## src/rtl/image_stream_reader_pkg.sv

```systemverilog
// io_pkg: address-map constants and the reader FSM state type, shared by the
// IO decoder and the image stream reader.
//   ORIG_BASE / PROC_BASE : first byte address of each image region
//   IMG_PIXELS            : pixels per frame (400x400)
//   SHOW_ORIG_ADDR/_PROC  : store addresses that fire the show strobes
//   rd_state_e            : IDLE -> RUN (issuing reads) -> DRAIN (emptying)
package io_pkg;

    localparam int ORIG_BASE      = 120;
    localparam int PROC_BASE      = 160120;
    localparam int IMG_PIXELS     = 160000;
    localparam int SHOW_ORIG_ADDR = 100;
    localparam int SHOW_PROC_ADDR = 116;

    typedef enum logic [1:0] {
        ST_IDLE  = 2'd0,
        ST_RUN   = 2'd1,
        ST_DRAIN = 2'd2
    } rd_state_e;

endpackage

```

## src/rtl/image_stream_reader_if.sv

```systemverilog
// Memory read port plus pixel stream of the image stream reader.
//   rd_en/rd_addr -> memory, rd_data <- memory (one cycle after rd_en)
//   pix_data/pix_valid/pix_last -> display path, pix_ready <- display path
// Stream handshake: a pixel transfers on a rising clk edge where pix_valid
// and pix_ready are both high; while pix_valid is high and pix_ready low the
// source holds pix_data/pix_last stable and keeps pix_valid high.
// master = the reader, slave = memory + display side.
interface image_stream_reader_if #(
    parameter int ADDR_W = 24,
    parameter int DATA_W = 8
);
    logic              rd_en;
    logic [ADDR_W-1:0] rd_addr;
    logic [DATA_W-1:0] rd_data;
    logic [DATA_W-1:0] pix_data;
    logic              pix_valid;
    logic              pix_ready;
    logic              pix_last;

    modport master (
        output rd_en, rd_addr, pix_data, pix_valid, pix_last,
        input  rd_data, pix_ready
    );

    modport slave (
        input  rd_en, rd_addr, pix_data, pix_valid, pix_last,
        output rd_data, pix_ready
    );
endinterface

```

## src/rtl/image_stream_reader_skid_fifo2.sv

```systemverilog
// skid_fifo2: two-entry first-in first-out buffer built from registers.
//   push_i/din_i  : write one entry (caller guarantees it is not full)
//   pop_i         : remove the head entry (caller guarantees not empty)
//   dout_o        : head entry, straight from the storage registers
//   valid_o       : at least one entry held
//   count_o       : number of entries held (0..2)
// Push and pop in the same cycle are both honoured.
module skid_fifo2 #(
    parameter int W = 9
) (
    input  logic         clk,
    input  logic         rst,
    input  logic         push_i,
    input  logic [W-1:0] din_i,
    input  logic         pop_i,
    output logic [W-1:0] dout_o,
    output logic         valid_o,
    output logic [1:0]   count_o
);
    logic [W-1:0] mem_q [2];
    logic         wr_ptr_q;
    logic         rd_ptr_q;
    logic [1:0]   count_q;

    always_ff @(posedge clk) begin
        if (rst) begin
            // Storage is cleared too so the head reads 0 straight out of reset.
            mem_q[0] <= '0;
            mem_q[1] <= '0;
            wr_ptr_q <= 1'b0;
            rd_ptr_q <= 1'b0;
            count_q  <= 2'd0;
        end else begin
            if (push_i) begin
                mem_q[wr_ptr_q] <= din_i;
            end
            wr_ptr_q <= wr_ptr_q ^ push_i;
            rd_ptr_q <= rd_ptr_q ^ pop_i;
            count_q  <= count_q + {1'b0, push_i} - {1'b0, pop_i};
        end
    end

    assign dout_o  = mem_q[rd_ptr_q];
    assign valid_o = (count_q != 2'd0);
    assign count_o = count_q;
endmodule

```

## src/rtl/image_stream_reader.sv

```systemverilog
// image_stream_reader: on a show strobe, reads one image region out of
// memory pixel by pixel and streams it over a valid/ready handshake.
//   clk, rst                        : clock, synchronous active-high reset
//   start_original/start_processed  : show strobes (processed wins on a tie)
//   bus (master)                    : memory read port + pixel stream
//   busy                            : frame in progress
//   done                            : one-cycle pulse after last handshake
//   state_o                         : current FSM state, for observation
// A read is issued only while the FIFO entries plus the read in flight,
// less the pixel leaving this cycle, stay below 2, so the two-entry FIFO
// never overflows despite the one-cycle memory latency.
module image_stream_reader #(
    parameter int ORIG_BASE  = io_pkg::ORIG_BASE,
    parameter int PROC_BASE  = io_pkg::PROC_BASE,
    parameter int IMG_PIXELS = io_pkg::IMG_PIXELS,
    parameter int ADDR_W     = 24,
    parameter int DATA_W     = 8
) (
    input  logic                   clk,
    input  logic                   rst,
    input  logic                   start_original,
    input  logic                   start_processed,
    image_stream_reader_if.master  bus,
    output logic                   busy,
    output logic                   done,
    output io_pkg::rd_state_e      state_o
);
    import io_pkg::*;

    localparam logic [ADDR_W-1:0] LAST_IDX = ADDR_W'(IMG_PIXELS - 1);

    rd_state_e         state_q;
    logic [ADDR_W-1:0] base_q;
    logic [ADDR_W-1:0] idx_q;
    logic              inflight_q;
    logic              inflight_last_q;
    logic              busy_q;
    logic              done_q;

    logic [DATA_W:0]   head;
    logic              fifo_valid;
    logic [1:0]        fifo_count;
    logic              fifo_pop;
    logic [2:0]        committed;
    logic              issue;
    logic              issue_last;
    logic              last_pop;

    assign fifo_pop   = fifo_valid & bus.pix_ready;
    assign committed  = {1'b0, fifo_count} + {2'b00, inflight_q};
    // committed - pop < 2, rearranged to stay unsigned.
    assign issue      = (state_q == ST_RUN) && (committed < (3'd2 + {2'b00, fifo_pop}));
    assign issue_last = issue && (idx_q == LAST_IDX);
    assign last_pop   = fifo_pop & head[DATA_W];

    assign bus.rd_en   = issue;
    assign bus.rd_addr = issue ? (base_q + idx_q) : '0;

    always_ff @(posedge clk) begin
        if (rst) begin
            state_q         <= ST_IDLE;
            base_q          <= '0;
            idx_q           <= '0;
            inflight_q      <= 1'b0;
            inflight_last_q <= 1'b0;
            busy_q          <= 1'b0;
            done_q          <= 1'b0;
        end else begin
            // The tag travels with the read so the FIFO knows which entry ends the frame.
            inflight_q      <= issue;
            inflight_last_q <= issue_last;
            done_q          <= 1'b0;
            if (issue) begin
                idx_q <= idx_q + 1'b1;
            end
            case (state_q)
                ST_IDLE: begin
                    if (start_original || start_processed) begin
                        state_q <= ST_RUN;
                        base_q  <= start_processed ? ADDR_W'(PROC_BASE) : ADDR_W'(ORIG_BASE);
                        idx_q   <= '0;
                        busy_q  <= 1'b1;
                    end
                end
                ST_RUN: begin
                    if (issue_last) begin
                        state_q <= ST_DRAIN;
                    end
                end
                ST_DRAIN: begin
                    if (last_pop) begin
                        state_q <= ST_IDLE;
                        busy_q  <= 1'b0;
                        done_q  <= 1'b1;
                    end
                end
                default: state_q <= ST_IDLE;
            endcase
        end
    end

    skid_fifo2 #(.W(DATA_W + 1)) u_fifo (
        .clk     (clk),
        .rst     (rst),
        .push_i  (inflight_q),
        .din_i   ({inflight_last_q, bus.rd_data}),
        .pop_i   (fifo_pop),
        .dout_o  (head),
        .valid_o (fifo_valid),
        .count_o (fifo_count)
    );

    assign bus.pix_data  = head[DATA_W-1:0];
    assign bus.pix_valid = fifo_valid;
    assign bus.pix_last  = fifo_valid & head[DATA_W];
    assign busy          = busy_q;
    assign done          = done_q;
    assign state_o       = state_q;
endmodule
```

## src/flat_wrapper.sv

```systemverilog
// flat-port wrapper written by rule: the top's interface ports become plain ports
module image_stream_reader_flat import io_pkg::*;
#(
    parameter int ORIG_BASE  = io_pkg::ORIG_BASE,
    parameter int PROC_BASE  = io_pkg::PROC_BASE,
    parameter int IMG_PIXELS = io_pkg::IMG_PIXELS,
    parameter int ADDR_W     = 24,
    parameter int DATA_W     = 8
)
  (clk, rst, start_original, start_processed, busy, done, state_o, bus_rd_en, bus_rd_addr, bus_pix_data, bus_pix_valid, bus_pix_last, bus_rd_data, bus_pix_ready);
  image_stream_reader_if #(.ADDR_W(ADDR_W), .DATA_W(DATA_W)) bus_i ();
  input  logic clk;
  input  logic rst;
  input  logic start_original;
  input  logic start_processed;
  output logic busy;
  output logic done;
  output io_pkg::rd_state_e state_o;
  output wire logic [$bits(bus_i.rd_en)-1:0] bus_rd_en;
  output wire logic [$bits(bus_i.rd_addr)-1:0] bus_rd_addr;
  output wire logic [$bits(bus_i.pix_data)-1:0] bus_pix_data;
  output wire logic [$bits(bus_i.pix_valid)-1:0] bus_pix_valid;
  output wire logic [$bits(bus_i.pix_last)-1:0] bus_pix_last;
  input wire logic [$bits(bus_i.rd_data)-1:0] bus_rd_data;
  input wire logic [$bits(bus_i.pix_ready)-1:0] bus_pix_ready;
  assign bus_rd_en = bus_i.rd_en;
  assign bus_rd_addr = bus_i.rd_addr;
  assign bus_pix_data = bus_i.pix_data;
  assign bus_pix_valid = bus_i.pix_valid;
  assign bus_pix_last = bus_i.pix_last;
  assign bus_i.rd_data = bus_rd_data;
  assign bus_i.pix_ready = bus_pix_ready;
  image_stream_reader #(.ORIG_BASE(ORIG_BASE), .PROC_BASE(PROC_BASE), .IMG_PIXELS(IMG_PIXELS), .ADDR_W(ADDR_W), .DATA_W(DATA_W)) u_core (.clk(clk), .rst(rst), .start_original(start_original), .start_processed(start_processed), .bus(bus_i), .busy(busy), .done(done), .state_o(state_o));
endmodule
```

## config.mk

```make
export PLATFORM = ihp-sg13g2
export DESIGN_NAME = image_stream_reader_flat
export DESIGN_NICKNAME = d
export VERILOG_FILES = /design/src/rtl/image_stream_reader_pkg.sv /design/src/rtl/image_stream_reader_if.sv /design/src/rtl/image_stream_reader_skid_fifo2.sv /design/src/rtl/image_stream_reader.sv /design/src/flat_wrapper.sv
export SDC_FILE = /design/constraint.sdc
export NUM_CORES = 1
export LEC_CHECK = 0
export BUFFER_PORTS_ARGS = -buffer_cell sg13g2_buf_4
export CAP_MARGIN = 30
export CORE_ASPECT_RATIO = 0.5
export CORE_MARGIN = 24
export CORE_UTILIZATION = 55
export DETAILED_ROUTE_END_ITERATION = 6
export GPL_TIMING_DRIVEN = 0
export PLACE_DENSITY = 0.79
export RECOVER_POWER = 100
export SLEW_MARGIN = 5
export SYNTH_ARGS = -nofsm -noshare
export SYNTH_HDL_FRONTEND = slang
export SYNTH_SLANG_ARGS = --single-unit
```

## constraint.sdc

```tcl
create_clock -name clk -period 3 [get_ports clk]
set_input_delay 0.15 -clock clk [delete_from_list [all_inputs] [get_ports clk]]
set_output_delay 0.15 -clock clk [all_outputs]
set_load 0.01 [all_outputs]
```

# ---- Word level (Yosys, flattened, before mapping)
# Memory sizes are Yosys's and may differ from the RTL's. A register that Yosys moved wholly into a read port is not among the register bits.
# Index checks and enable logic that the tools add are counted.
dict set report word_totals {
  ff_bits 58
  ram_bits 18
  in_bits 13
  output_inout_bits 39
  wordCells 63
  mem_count 1
}
dict set report classes {
  addsub 6
  order_cmp 1
  n_eq_ne 6
  n_mux 22
  n_bitwise 6
  n_reduce_logical 11
}
# name depth width rd rd_clocked_by_memory_dff write_ports line_no
set memory_table {}
lappend memory_table {u_core.u_fifo.mem_q 2 9 1 1 2 image_stream_reader_skid_fifo2.sv:20} ;# logic [W-1:0] mem_q [2];
# cell count
set ops {}
lappend ops {{$mux W24} 4}
lappend ops {{$add A24 B1 Y24 const B} 1}
lappend ops {{$add A24 B24 Y24} 1}
lappend ops {{$eq A24 B18 Y1 const B} 1}
lappend ops {{$mux W18} 1}
lappend ops {{$mux W1} 11}
lappend ops {{$mux W9} 1}
lappend ops {{$reduce_or A9 Y1} 1}
lappend ops {{$mux W2} 3}
lappend ops {{$ne A2 B1 Y1 const B} 3}
lappend ops {{$pmux W2 S3} 1}
lappend ops {{$reduce_and A3 Y1} 2}
lappend ops {{$reduce_bool A2 Y1} 2}
lappend ops {{$add A2 B1 Y3} 1}
lappend ops {{$add A2 B1 Y3 const A} 1}
lappend ops {{$and A1 B1 Y1} 3}
lappend ops {{$lt A3 B3 Y1} 1}
lappend ops {{$add A2 B1 Y2} 1}
lappend ops {{$eq A2 B1 Y1 const B} 1}
lappend ops {{$eq A2 B2 Y1 const B} 1}
lappend ops {{$logic_and A1 B1 Y1} 2}
lappend ops {{$logic_not A2 Y1} 1}
lappend ops {{$pmux W1 S2} 1}
lappend ops {{$reduce_and A2 Y1} 1}
lappend ops {{5 further kinds} 6}

# ---- Longest topological paths before layout
# Gate-level depths: netlist (run 1).
dict set report depth {
  depth_word 8
  mapped_depth 8
  depth_no_buf 7
}

# ---- Modules after synthesis
# Synthesis (run 1) repeated with hierarchy kept, for this count alone.
dict set report unflattened {
  hier_cells 427
  area_unflattened_um2 6395.6
}
# module instances cells_each area_per_inst_um2 seq_area_each_um2
set modules_own_cells {}
lappend modules_own_cells {image_stream_reader 1 316 4407.1 1567.6}
lappend modules_own_cells {skid_fifo2 1 111 1988.5 1077.8}

# ---- Worst setup path before layout (run 1)
# No wires, ideal clock.
dict set report synth_path {
  path_kind {flip-flop to output port}
  startpoint {register u_core.idx_q[10]}
  endpoint {output bus_rd_addr[20]}
  arrival_ps 1235
  t_required_ps 2850
  slack_ps 1615
  stages_incl_launch_ff 8
  path_buffers 1
  cell_sequence {dfrbpq_1 > nand4_1 > or3_1 > buf_4 > o21ai_1 > nand4_1 > xor2_1 > nor2_1}
}
dict set report synth_via {
  elab_chain_len 2
}
# element line_no
set synth_lines {}
lappend synth_lines {{start, declared} image_stream_reader.sv:34} ;# logic [ADDR_W-1:0] idx_q;
lappend synth_lines {{start signal, assigned} image_stream_reader.sv:74} ;# idx_q <= idx_q + 1'b1;
lappend synth_lines {{$add A24 B24 Y24} image_stream_reader.sv:57} ;# assign bus.rd_addr = issue ? (base_q + idx_q) : '0;
lappend synth_lines {{$mux W24} image_stream_reader.sv:57}
lappend synth_lines {{end, declared} flat_wrapper.sv:20} ;# output wire logic [$bits(bus_i.rd_addr)-1:0] bus_rd_addr;
# Every way passes these cells.

# ---- Worst setup path in the final report (run 1)
dict set report layout_path {
  startpoint {register u_core.idx_q[12]}
  endpoint {output bus_rd_addr[22]}
}
# The elaborated chain is that of the path after synthesis.

==> impl_metrics.tcl, run 1 <==
set metrics [dict create \
    status "finished clean" \
    grt_pass1_wl_mm 18.7 \
    cp_max_fo 8 \
    rrSetupSlack_ps 1360 \
    rows 18 \
    cp-start-kind "flip-flop" \
    cp-end-kind "output pin" \
    cap_viol_max_count 0 \
    ys.flop_type "dfrbpq_1" \
    final_layout_size_suffix_gt1_share_pct 5.45 \
    yosys_register_bits 54 \
    internal-power_uw 1260 \
    initial_core_util_pct 58.7 \
    cp.required_ps 2850 \
    arrival_ps 2080 \
    clock.fmax_ghz 0.448 \
    fin_crit_sh_pct 74.4 \
    p_comb_share_pct 6.8 \
    cts_root_buffer "buf_8" \
    netlist_top_cells_area "dfrbpq_1 46%, xnor2_1 7.3%, nand2_1 6.8%" \
    path_cells "buf_8 -> buf_1 -> nand3_1 -> or3_1 -> buf_1 -> o21ai_1 -> nand2_1 -> nor4_1 -> nand2b_1 -> dlygate4sd2_1" \
    grt_pass1_vias 2884 \
    holdWs_ps 143 \
    routedLengthmetal2_mm 6.37 \
    worst_pin_slew_ps 443 \
    fin_nets 527 \
    chipHeight_um 121 \
    seq_area_frac_synth_pct 45.7 \
    cp_common_cell "buf_1" \
    drv_fanout 0 \
    synth_top_cell_by_area "dfrbpq_1" \
    hold_path_class "input pin to flip-flop" \
    cts_hold_buf 0 \
    via_per_inst 5.72 \
    synth_top_area_share_pct 45.7 \
    wire_per_inst_um 22.8 \
    grt_max_degree 9 \
    drtAntennaViolNets 0 \
    post-route-min-period_ps 2230 \
    cts_buffers 9 \
    dr_wl_metal3_mm 4.93 \
    switching_share_pct 16.0 \
    peakVddDrop_mv 3.74 \
    dr.pass1.iters 4 \
    area_delta_synth_final_pct 23.6 \
    slew_headroom_pct 82.3 \
    seqPwrFrac_pct 66.8 \
    setup_viol_count_final 0 \
    ios 52 \
    drc 0 \
    cts_buffer_depth 2 \
    diodes 0 \
    grt_use_total_pct 6.97 \
    routabilityCongestion 0.508 \
    setup-tns-final_ps 0 \
    synth_area_mm2 0.00579 \
    place_hpwl_mm 9.29 \
    worst-setup-path-type "flip-flop to output pin" \
    final_area_mm2 0.00716 \
    placed_cells 503 \
    synth_warnings 1 \
    rsz0062_at_grt "no" \
    die-area_mm2 0.0233 \
    rr_worst_depth 9 \
    post_cts_resized 0 \
    ys_types 33 \
    die-width_um 193 \
    fillers 469 \
    cts.sinks 54 \
    wl_mm 11.7 \
    rr_endpoint "u_core.state_o[0]" \
    vias 2940 \
    drt-initial-drc-count 169 \
    power_per_cell_area_mw_per_mm2 209 \
    grt-ovfl-total 0 \
    htree_levels 3 \
    core_area_mm2 0.00986 \
    syn_area_per_cell_um2 15.2 \
    hp-start "bus_rd_data[0]" \
    cts_setup_buffers 0 \
    taps 0 \
    cts_tree "built" \
    antenna_found_initial 0 \
    dpl_cell_area_mm2 0.00706 \
    hold_viol_final 0 \
    max_stage_delay_ps 250 \
    p_leak_uw 0.201 \
    clkSlewWorstSetupHoldPaths_ps 30 \
    synth_common_cells "54 x dfrbpq_1, 54 x nand2_1, 53 x nor2_1" \
    hold_end "u_core.u_fifo.mem_q[0][0]" \
    hold_path_depth 3 \
    reg2reg_from "u_core.idx_q[4]" \
    switching_power_uw 239 \
    portBuffers 51 \
    netlist_instances 380 \
    drv_slew 0 \
    clockPowerShare_pct 26.4 \
    clock_latency_ps 180 \
    crit_path_top_delay_cell "nand2_1" \
    finClkSkew_ps 2.31 \
    dr_wl_metal4_um 430 \
    final_cells 514 \
]
## cell type report
class                      count  area, µm²  share of cell area, %
multi-input combinational    296       2890                   40.4
sequential                    54       2650                   37.0
timing repair buffer          70        777                   10.8
tie                           54        392                   5.48
clock buffer                   9        212                   2.97
buffer                        18        172                   2.41
inverter                      11       59.9                  0.837
clock inverter                 2       10.9                  0.152
## state kept, by name, indices dropped and copies added (netlist names)
signal                  count
u_core.busy                 1
u_core.u_fifo.count_o       2
u_core.u_fifo.wr_ptr_q      1
u_core.state_o              2
u_core.u_fifo.rd_ptr_q      1
u_core.inflight_last_q      1
u_core.u_fifo.mem_q        18
u_core.base_q               2
u_core.done                 1
u_core.inflight_q           1
u_core.idx_q               24
## worst max-delay path: cells and delay by family (launching register included)
kind	cells	cell delay, ps
flip-flops	1	190
buffers and inverters	4	550
AO/OA/AOI/OAI	1	240
AND/OR/NAND/NOR	5	910
## power groups by stage
| stage | combinational [µW] | clock (µW) | sequential, µW |
|---|---|---|---|
| floorplan | 59.6 | 0 | 1010 |
| global placement | 103 | 0 | 1010 |
| detailed placement | 109 | 0 | 1010 |
| CTS | 110 | 406 | 1000 |
| global route | 114 | 436 | 1000 |
| finish | 102 | 395 | 1000 |
## logic make-up after synthesis
logic type,after synthesis,share of synthesized area (%)
and+or+nand+nor,198,28.9
muxes,9,2.82
DFF,54,45.7
buffers and inverters,29,4.20
AOI/OAI and AO/OA,47,7.80
xor gates and xnor gates,42,10.5
other,1,0.125
## stage by stage
| step | power, µW | utilization [%] | setup WS, ps |
|---|---|---|---|
| 6_report | 1500 | 72.6 | 768 |
| 5_1_grt | 1550 | 72.6 | 549 |
| 4_1_cts | 1520 | 73.8 | 975 |
| 3_5_place_dp | 1120 | 71.5 | 1180 |
| 3_3_place_gp | 1110 | 70.1 | 1360 |
| 2_1_floorplan | 1070 | - | 1610 |
## worst max path at each step
stage	cells after the start	start	slack, ps	end
global route	10	u_core.idx_q[12]	550	bus_rd_addr[22]
global placement	8	u_core.idx_q[10]	1360	bus_rd_addr[22]
finish	10	u_core.idx_q[12]	770	bus_rd_addr[22]
CTS	10	u_core.u_fifo.count_o[1]	980	bus_rd_addr[18]
detailed placement	11	bus_pix_ready	1180	bus_rd_addr[18]
floorplan	7	u_core.idx_q[10]	1610	bus_rd_addr[20]
## metal layers
layer   part of all wire [%]  vias to the layer above  GRT usage [%]
Metal1                     -                     1526              -
Metal2                    54                     1341           18.5
Metal3                    42                       73           10.4
Metal4                   3.7                        0         0.0196
Metal5                     0                        -              0
## placed cells by master, fill, tap and decap left out, types with 3 or more instances in the layout
| master | count |
|---|---|
| nand2_1 | 55 |
| dfrbpq_1 | 54 |
| tiehi | 54 |
| nor2_1 | 53 |
| buf_1 | 47 |
| xnor2_1 | 29 |
| a21oi_1 | 28 |
| dlygate4sd2_1 | 23 |
| nand3_1 | 17 |
| nor4_1 | 17 |
| buf_4 | 15 |
| o21ai_1 | 14 |
| inv_1 | 13 |
| xor2_1 | 13 |
| and2_1 | 12 |
| buf_8 | 11 |
| nor3_1 | 11 |
| nand2b_1 | 11 |
| mux2_1 | 9 |
| nor2b_1 | 7 |
| nand4_1 | 6 |
| or2_1 | 3 |
Note: power is estimated with default switching activity, not from simulation.
==> run 2, diff against run 1 <==
--- a/config.mk
+++ b/config.mk
@@ -5,6 +5,7 @@
 export SDC_FILE = /design/constraint.sdc
 export NUM_CORES = 1
 export LEC_CHECK = 0
+export ABC_AREA = 1
 export BUFFER_PORTS_ARGS = -buffer_cell sg13g2_buf_4
 export CAP_MARGIN = 30
 export CORE_ASPECT_RATIO = 0.5
@@ -12,7 +13,7 @@
 export CORE_UTILIZATION = 55
 export DETAILED_ROUTE_END_ITERATION = 6
 export GPL_TIMING_DRIVEN = 0
-export PLACE_DENSITY = 0.79
+export PLACE_DENSITY = 0.8
 export RECOVER_POWER = 100
 export SLEW_MARGIN = 5
 export SYNTH_ARGS = -nofsm -noshare
==> constraint.sdc (replaced) <==
create_clock -name clk -period 2.06 [get_ports clk]
set_input_delay 0.103 -clock clk [delete_from_list [all_inputs] [get_ports clk]]
set_output_delay 0.103 -clock clk [all_outputs]
set_load 0.01 [all_outputs]
==> run 2 against run 1 <==
  * Via count is 4.9% lower
  * Register-to-register slack worse by 1200 ps
  * Core utilization is 4.4 points higher
  * Die area is 5.4% lower
  * Total power is 47% higher
  * Global-route usage is 0.45 points lower
  * Clock skew hardly changed
  * Setup slack worse by 620 ps
  * Flip-flop and latch count stayed put
  * Sequential power is 46% higher
  * Wire length is 11% lower
  * First-iteration DRC count is 13% higher
==> impl_metrics.tcl, run 2 <==
set metrics [dict create \
    status "finished clean" \
    switching_share_pct 16.2 \
    drv_slew 0 \
    reg2reg_from "u_core.idx_q[0]" \
    die-width_um 187 \
    crit_path_top_delay_cell "dfrbpq_1" \
    clock_latency_ps 170 \
    switching_power_uw 356 \
    multi_input_area_mm2 0.00234 \
    ys.flop_type "dfrbpq_1" \
    grt_pass1_wl_mm 17.0 \
    syn_area_per_cell_um2 13.7 \
    endpoint "bus_rd_addr[21]" \
    cp-end-kind "output pin" \
    core_area_mm2 0.00894 \
    initial_core_util_pct 59.6 \
    grt_pass1_vias 2775 \
    setup-tns-final_ps 0 \
    largest_reg_flops 24 \
    top_register "u_core.idx_q" \
    hold_viol_final 0 \
    synth_area_mm2 0.00533 \
    p_comb_share_pct 8.0 \
    clock.fmax_ghz 0.522 \
    rrSetupSlack_ps 160 \
    final_common_cell "nand2_1" \
    cts_buffers 9 \
    dr.pass1.iters 4 \
    wl_mm 10.4 \
    cts_buffer_depth 2 \
    cts.sinks 54 \
    placed_cells 507 \
    critPathTopFamily "simple AND/OR/NAND/NOR gates" \
    drtAntennaViolNets 0 \
    cp-start-kind "flip-flop" \
    post-route-min-period_ps 1920 \
    finalWorstSetupSlack_ps 145 \
    max_stage_delay_ps 180 \
    fin_crit_sh_pct 93.0 \
    fin_nets 539 \
    fillers 408 \
    htree_levels 3 \
    wire_per_inst_um 19.9 \
    place_hpwl_mm 8.33 \
    final_util_pct 76.9 \
    grt-ovfl-total 0 \
    antenna_found_initial 0 \
    hold_path_class "input pin to flip-flop" \
    netlist_instances 390 \
    p_leak_uw 0.166 \
    area_delta_synth_final_pct 29.0 \
    diodes 0 \
    dr_wl_metal4_um 292 \
    setup_viol_count_final 0 \
    drt-initial-drc-count 191 \
    cts_tree "built" \
    grt_max_degree 9 \
    cp_num_cells 14 \
    rows 17 \
    dr_wl_metal3_mm 4.19 \
    final_cells 526 \
    peakVddDrop_mv 6.37 \
    clkSlewWorstSetupHoldPaths_ps 30 \
    portBuffers 51 \
    drv_fanout 0 \
    chipHeight_um 118 \
    cts_root_buffer "buf_8" \
    clockPowerShare_pct 25.6 \
    critPathBufInv 4 \
    ios 52 \
    yosys_register_bits 54 \
    synth_top_area_share_pct 49.6 \
    via_per_inst 5.31 \
    seqPwrFrac_pct 66.4 \
    seq_area_frac_synth_pct 49.6 \
    netlist_top_cells_area "dfrbpq_1 50%, nand2_1 10%, nor2_1 7.5%" \
    path_cells "buf_2 -> buf_8 -> xnor2_1 -> nor2_1 -> nand4_1 -> nand2_2 -> nand3_1 -> nand2_1 -> nand4_1 -> nand2_2 -> buf_1 -> nand3b_1 -> a21oi_1 -> buf_4" \
    rr_worst_depth 14 \
    drc 0 \
    worst-setup-path-type "flip-flop to output pin" \
    routedLengthmetal2_mm 5.90 \
    dp_worst_setup_slack_ps 65.7 \
    ys_types 23 \
    cp.required_ps 1960 \
    cts_hold_buf 0 \
    finClkSkew_ps 2.46 \
    worst_pin_slew_ps 241 \
    rr_endpoint "u_core.idx_q[23]" \
    layout_common_cells "74 x nand2_1, 58 x inv_1, 54 x nor2_1, 54 x tiehi, 51 x dfrbpq_1" \
    die-area_mm2 0.0220 \
    grt_use_total_pct 6.51 \
    startpoint "u_core.base_q[14]" \
    power_per_cell_area_mw_per_mm2 320 \
    cp_max_fo 8 \
    yosysMostFrequentCell "nand2_1" \
    largestRegisters "u_core.idx_q: 24 flops, u_core.u_fifo.mem_q: 18 flops" \
    vias 2795 \
    synth_top_cell_by_area "dfrbpq_1" \
    final_layout_size_suffix_gt1_share_pct 11.4 \
    arrival_ps 1810 \
    internal-power_uw 1840 \
    seq_area_mm2 0.00265 \
    synth_warnings 1 \
    cap_viol_max_count 0 \
    slew_headroom_pct 90.4 \
    synth_common_cells "77 x nand2_1, 55 x inv_1, 55 x nor2_1" \
    routabilityCongestion 0.480 \
    taps 0 \
]
==> run 2: cell count changes in the layout (fill, tap and decap cells not counted), sizes merged, moves of 13 or more <==
cell,before,now
xnor2,29,2
nor3,11,34
inv,13,59
o21ai,14,37
nor4,17,4
nand2,55,79
==> run 2: worst reg2reg max path, stage delays in order (launching register included) <==
cell and delay, ps:
dfrbpq_1 200, nand3_1 160, nor3_2 130, nand2_2 80
nor3_2 150, nand4_1 150, buf_2 120, nor3_2 120
nand4_1 140, buf_2 110, nor3_2 110, buf_8 110
nand2_1 60, nand2_1 40, nor2b_2 90
==> run 2: cell type report <==
cell class	instances	share of cell area, %
Sequential cell	54	38.5
Multi-Input combinational cell	270	34.0
Timing Repair Buffer	72	13.2
Tie cell	54	5.69
Inverter	57	4.53
Clock buffer	9	3.08
Buffer	8	0.870
Clock inverter	2	0.158
==> run 2: cell families after synthesis <==
family | synth area share, %
AND/OR/NAND/NOR | 31.4
flip-flops | 49.6
buffers and inverters | 6.97
XOR/XNOR | 1.63
AO/OA/AOI/OAI | 10.3
other | 0.136
==> run 2: power groups by stage <==
stage,sequential [µW],clock [µW],combinational [µW]
after floorplan,1470,0,93.4
after CTS,1460,584,178
after detailed placement,1470,0,177
after global routing,1460,619,198
final,1460,564,176
after global placement,1470,0,165
==> run 2: worst min path at each step <==
stage	from	depth (start not counted)	to
2_1_floorplan	bus_rd_data[0]	2	u_core.u_fifo.mem_q[0][0]
6_report	bus_rd_data[3]	3	u_core.u_fifo.mem_q[0][3]
3_5_place_dp	bus_rd_data[7]	3	u_core.u_fifo.mem_q[0][7]
5_1_grt	bus_rd_data[6]	3	u_core.u_fifo.mem_q[0][6]
4_1_cts	bus_rd_data[6]	3	u_core.u_fifo.mem_q[0][6]
3_3_place_gp	bus_rd_data[1]	3	u_core.u_fifo.mem_q[0][1]
==> run 2: per-layer routing <==
| metal | vias up | track usage (%) | part of all wire (%) |
|---|---|---|---|
| Metal1 | 1523 | - | - |
| Metal2 | 1214 | 17.3 | 56 |
| Metal3 | 54 | 9.66 | 40 |
| Metal4 | 4 | 0 | 2.8 |
| Metal5 | - | 0 | 0.61 |
==> run 2: repair_timing <==
item	CTS	global route
gates resized for setup	2	11
setup endpoints to repair	3	12
pin swaps	0	5
setup buffers	0	8
==> run 2: metrics by stage <==
step	power, µW	cell area, µm²	hold slack [ps]
global placement	1640	6460	273
detailed placement	1650	6550	276
finish	2200	6880	97.0
global route	2280	6880	83.3
floorplan	1570	5720	202
CTS	2220	6780	82.9
==> run 3, diff against run 2 <==
--- a/config.mk
+++ b/config.mk
@@ -13,9 +13,10 @@
 export CORE_UTILIZATION = 55
 export DETAILED_ROUTE_END_ITERATION = 6
 export GPL_TIMING_DRIVEN = 0
-export PLACE_DENSITY = 0.8
+export PLACE_DENSITY = 0.79
 export RECOVER_POWER = 100
 export SLEW_MARGIN = 5
 export SYNTH_ARGS = -nofsm -noshare
 export SYNTH_HDL_FRONTEND = slang
+export SYNTH_HIERARCHICAL = 1
 export SYNTH_SLANG_ARGS = --single-unit
==> run 3 against run 2 <==
  * Combinational power up 91%
  * Clock power up 2%
  * Sequential share of layout area down 1.7 points
  * Largest power group unchanged
  * Worst hold slack worse by 9.1 ps
  * Sequential power up 4%
  * Non-clock buffer count up 17
  * Via count up 6.2%
==> impl_metrics.tcl, run 3 <==
set metrics [dict create \
    status "finished clean" \
    grt_pass1_wl_mm 17.2 \
    die-width_um 190 \
    post-route-min-period_ps 1970 \
    initial_core_util_pct 57.7 \
    synth-simple-area-share_pct 33.5 \
    worst-setup-path-type "flip-flop to flip-flop" \
    internal-power_uw 1940 \
    clock.fmax_ghz 0.508 \
    grt_use_total_pct 6.49 \
    routedLengthmetal2_mm 5.91 \
    synth_area_mm2 0.00558 \
    finalWorstSetupSlack_ps 93.4 \
    synth_top_area_share_pct 47.4 \
    grt-ovfl-total 0 \
    cp_max_fo 4 \
    drtAntennaViolNets 0 \
    switching_power_uw 484 \
    drc 0 \
    area_delta_synth_final_pct 29.5 \
    finClkSkew_ps 4.62 \
    cts_root_buffer "buf_8" \
    final_layout_size_suffix_gt1_share_pct 12.2 \
    cts.sinks 54 \
    path_cells "inv_1 -> nand2_1 -> nand2_1 -> o21ai_1 -> nand3_1 -> nor3_2 -> nand4_1 -> nor3_2 -> nand3_1 -> buf_4 -> nor3_2 -> nand2_2 -> nor2_2 -> nor2_1 -> nor3_2" \
    clkSlewWorstSetupHoldPaths_ps 30 \
    ys_types 27 \
    cp.required_ps 2110 \
    synthMuxAreaShare_pct 0 \
    dr_wl_metal3_mm 4.78 \
    netlist_top_cells_area "dfrbpq_1 47%, nand2_1 10%, nor2_1 7.4%" \
    rows 18 \
    synth_comb_area_leader "simple AND/OR/NAND/NOR gates" \
    cap_viol_max_count 0 \
    fin_nets 580 \
    synth_warnings 5 \
    core_area_mm2 0.00967 \
    power_per_cell_area_mw_per_mm2 336 \
    grt_pass1_vias 2909 \
    max_stage_delay_ps 220 \
    wl_mm 11.0 \
    synth_compound_area_share_pct 9.08 \
    dr.pass1.iters 4 \
    cp-start-kind "flip-flop" \
    cts_buffers 9 \
    dr_wl_metal4_um 283 \
    antenna_found_initial 0 \
    switching_share_pct 19.9 \
    via_per_inst 5.23 \
    setup-tns-final_ps 0 \
    clock_latency_ps 180 \
    hold_path_class "input pin to flip-flop" \
    drv_slew 0 \
    p_comb_share_pct 13.9 \
    synth_xor_area_share_pct 2.08 \
    routabilityCongestion 0.531 \
    final_area_mm2 0.00722 \
    p_leak_uw 0.183 \
    diodes 0 \
    final_common_cell "nand2_1" \
    fin_crit_sh_pct 95.5 \
    htree_levels 3 \
    cp_common_cell "nor3_2" \
    place_hpwl_mm 8.39 \
    die-area_mm2 0.0227 \
    largestRegisters "u_core/idx_q: 24 flops, u_core/u_fifo/mem_q: 18 flops" \
    synth_top_cell_by_area "dfrbpq_1" \
    cts_tree "built" \
    taps 0 \
    chipHeight_um 119 \
    drt-initial-drc-count 155 \
    wire_per_inst_um 19.3 \
    seqPwrFrac_pct 62.5 \
    syn_area_per_cell_um2 13.4 \
    ios 52 \
    vias 2967 \
    slew_headroom_pct 88.9 \
    crit_path_top_delay_cell "dfrbpq_1" \
    yosys_register_bits 54 \
    setup_viol_count_final 0 \
    drv_fanout 0 \
    netlist_instances 416 \
    cts_buffer_depth 2 \
    synth_common_cells "78 x nand2_1, 60 x inv_1, 57 x nor2_1" \
    seq_area_frac_synth_pct 47.4 \
    cts_hold_buf 0 \
    layout_common_cells "76 x nand2_1, 62 x inv_1, 58 x nor2_1" \
    arrival_ps 2020 \
    grt_max_degree 9 \
    yosysMostFrequentCell "nand2_1" \
    peakVddDrop_mv 3.46 \
    dp_worst_setup_slack_ps -54.9 \
    clockPowerShare_pct 23.6 \
    cp-end-kind "flip-flop" \
    hold_viol_final 0 \
    ys.flop_type "dfrbpq_1" \
    worst_pin_slew_ps 279 \
    largest_reg_flops 24 \
    top_register "u_core/idx_q" \
    dpl_cell_area_mm2 0.00680 \
    portBuffers 51 \
]
run 3: cell type report:
type | count | area, µm²
inverter | 64 | 359
timing repair buffer | 88 | 1000
clock buffer | 9 | 212
multi-input combinational | 287 | 2520
fill | 474 | 2440
sequential | 54 | 2660
clock inverter | 2 | 10.9
buffer | 9 | 68.9
tie | 54 | 392
run 3: cells by family (layout without fill, tap and decap cells):
group                     after synthesis  in the layout
other                                   2             54
DFF                                    54             54
xor gates and xnor gates                8              8
buffers and inverters                  73            172
and+or+nand+nor                       224            224
AOI/OAI and AO/OA                      55             55
run 3: path summary, 6_finish.rpt:
path	start	end	slack, ps	cells after the start
worst max register to register	u_core/u_fifo/count_o[1]	u_core/idx_q[23]	90	15
worst min-delay path	rst	u_core/u_fifo/count_o[0]	90	2
worst min register to register	u_core/u_fifo/mem_q[1][0]	u_core/u_fifo/mem_q[1][0]	300	2
worst max-delay path	u_core/u_fifo/count_o[1]	u_core/idx_q[23]	90	15
run 3: routing by layer:
metal	part of all wire (%)	track usage [%]
Metal3	44	10.3
Metal5	0	0
Metal2	54	16.4
Metal4	2.6	0.0602
run 3: power by group through the flow:
stage / sequential, µW / clock [µW] / combinational [µW]
floorplan: 1520 / 0 / 199
global placement: 1530 / 0 / 328
detailed placement: 1530 / 0 / 350
CTS: 1510 / 589 / 352
global route: 1520 / 634 / 382
finish: 1520 / 573 / 337
run 3: through the flow:
step | total power (µW) | instances | hold WS [ps] | util, %
after floorplan | 1720 | 468 | 162 | -
after global placement | 1850 | 519 | 271 | 69.3
after detailed placement | 1880 | 533 | 275 | 70.3
after CTS | 2460 | 547 | 81.9 | 73.1
after global routing | 2530 | 567 | 78.8 | 74.7
final | 2430 | 567 | 87.9 | 74.7
run 3: what timing repair did:
| action | in CTS | in global routing |
|---|---|---|
| gates resized for setup | 4 | 14 |
| setup endpoints to repair | 9 | 13 |
| setup buffers | 3 | 20 |
| pin swaps | 2 | 9 |
run 3: critical path: cells and delay by family, from the launching register on:
| kind | cells | cell delay, ps |
|---|---|---|
| simple gates | 12 | 1350 |
| buf+inv | 2 | 170 |
| flops | 1 | 220 |
| compound gates | 1 | 90 |
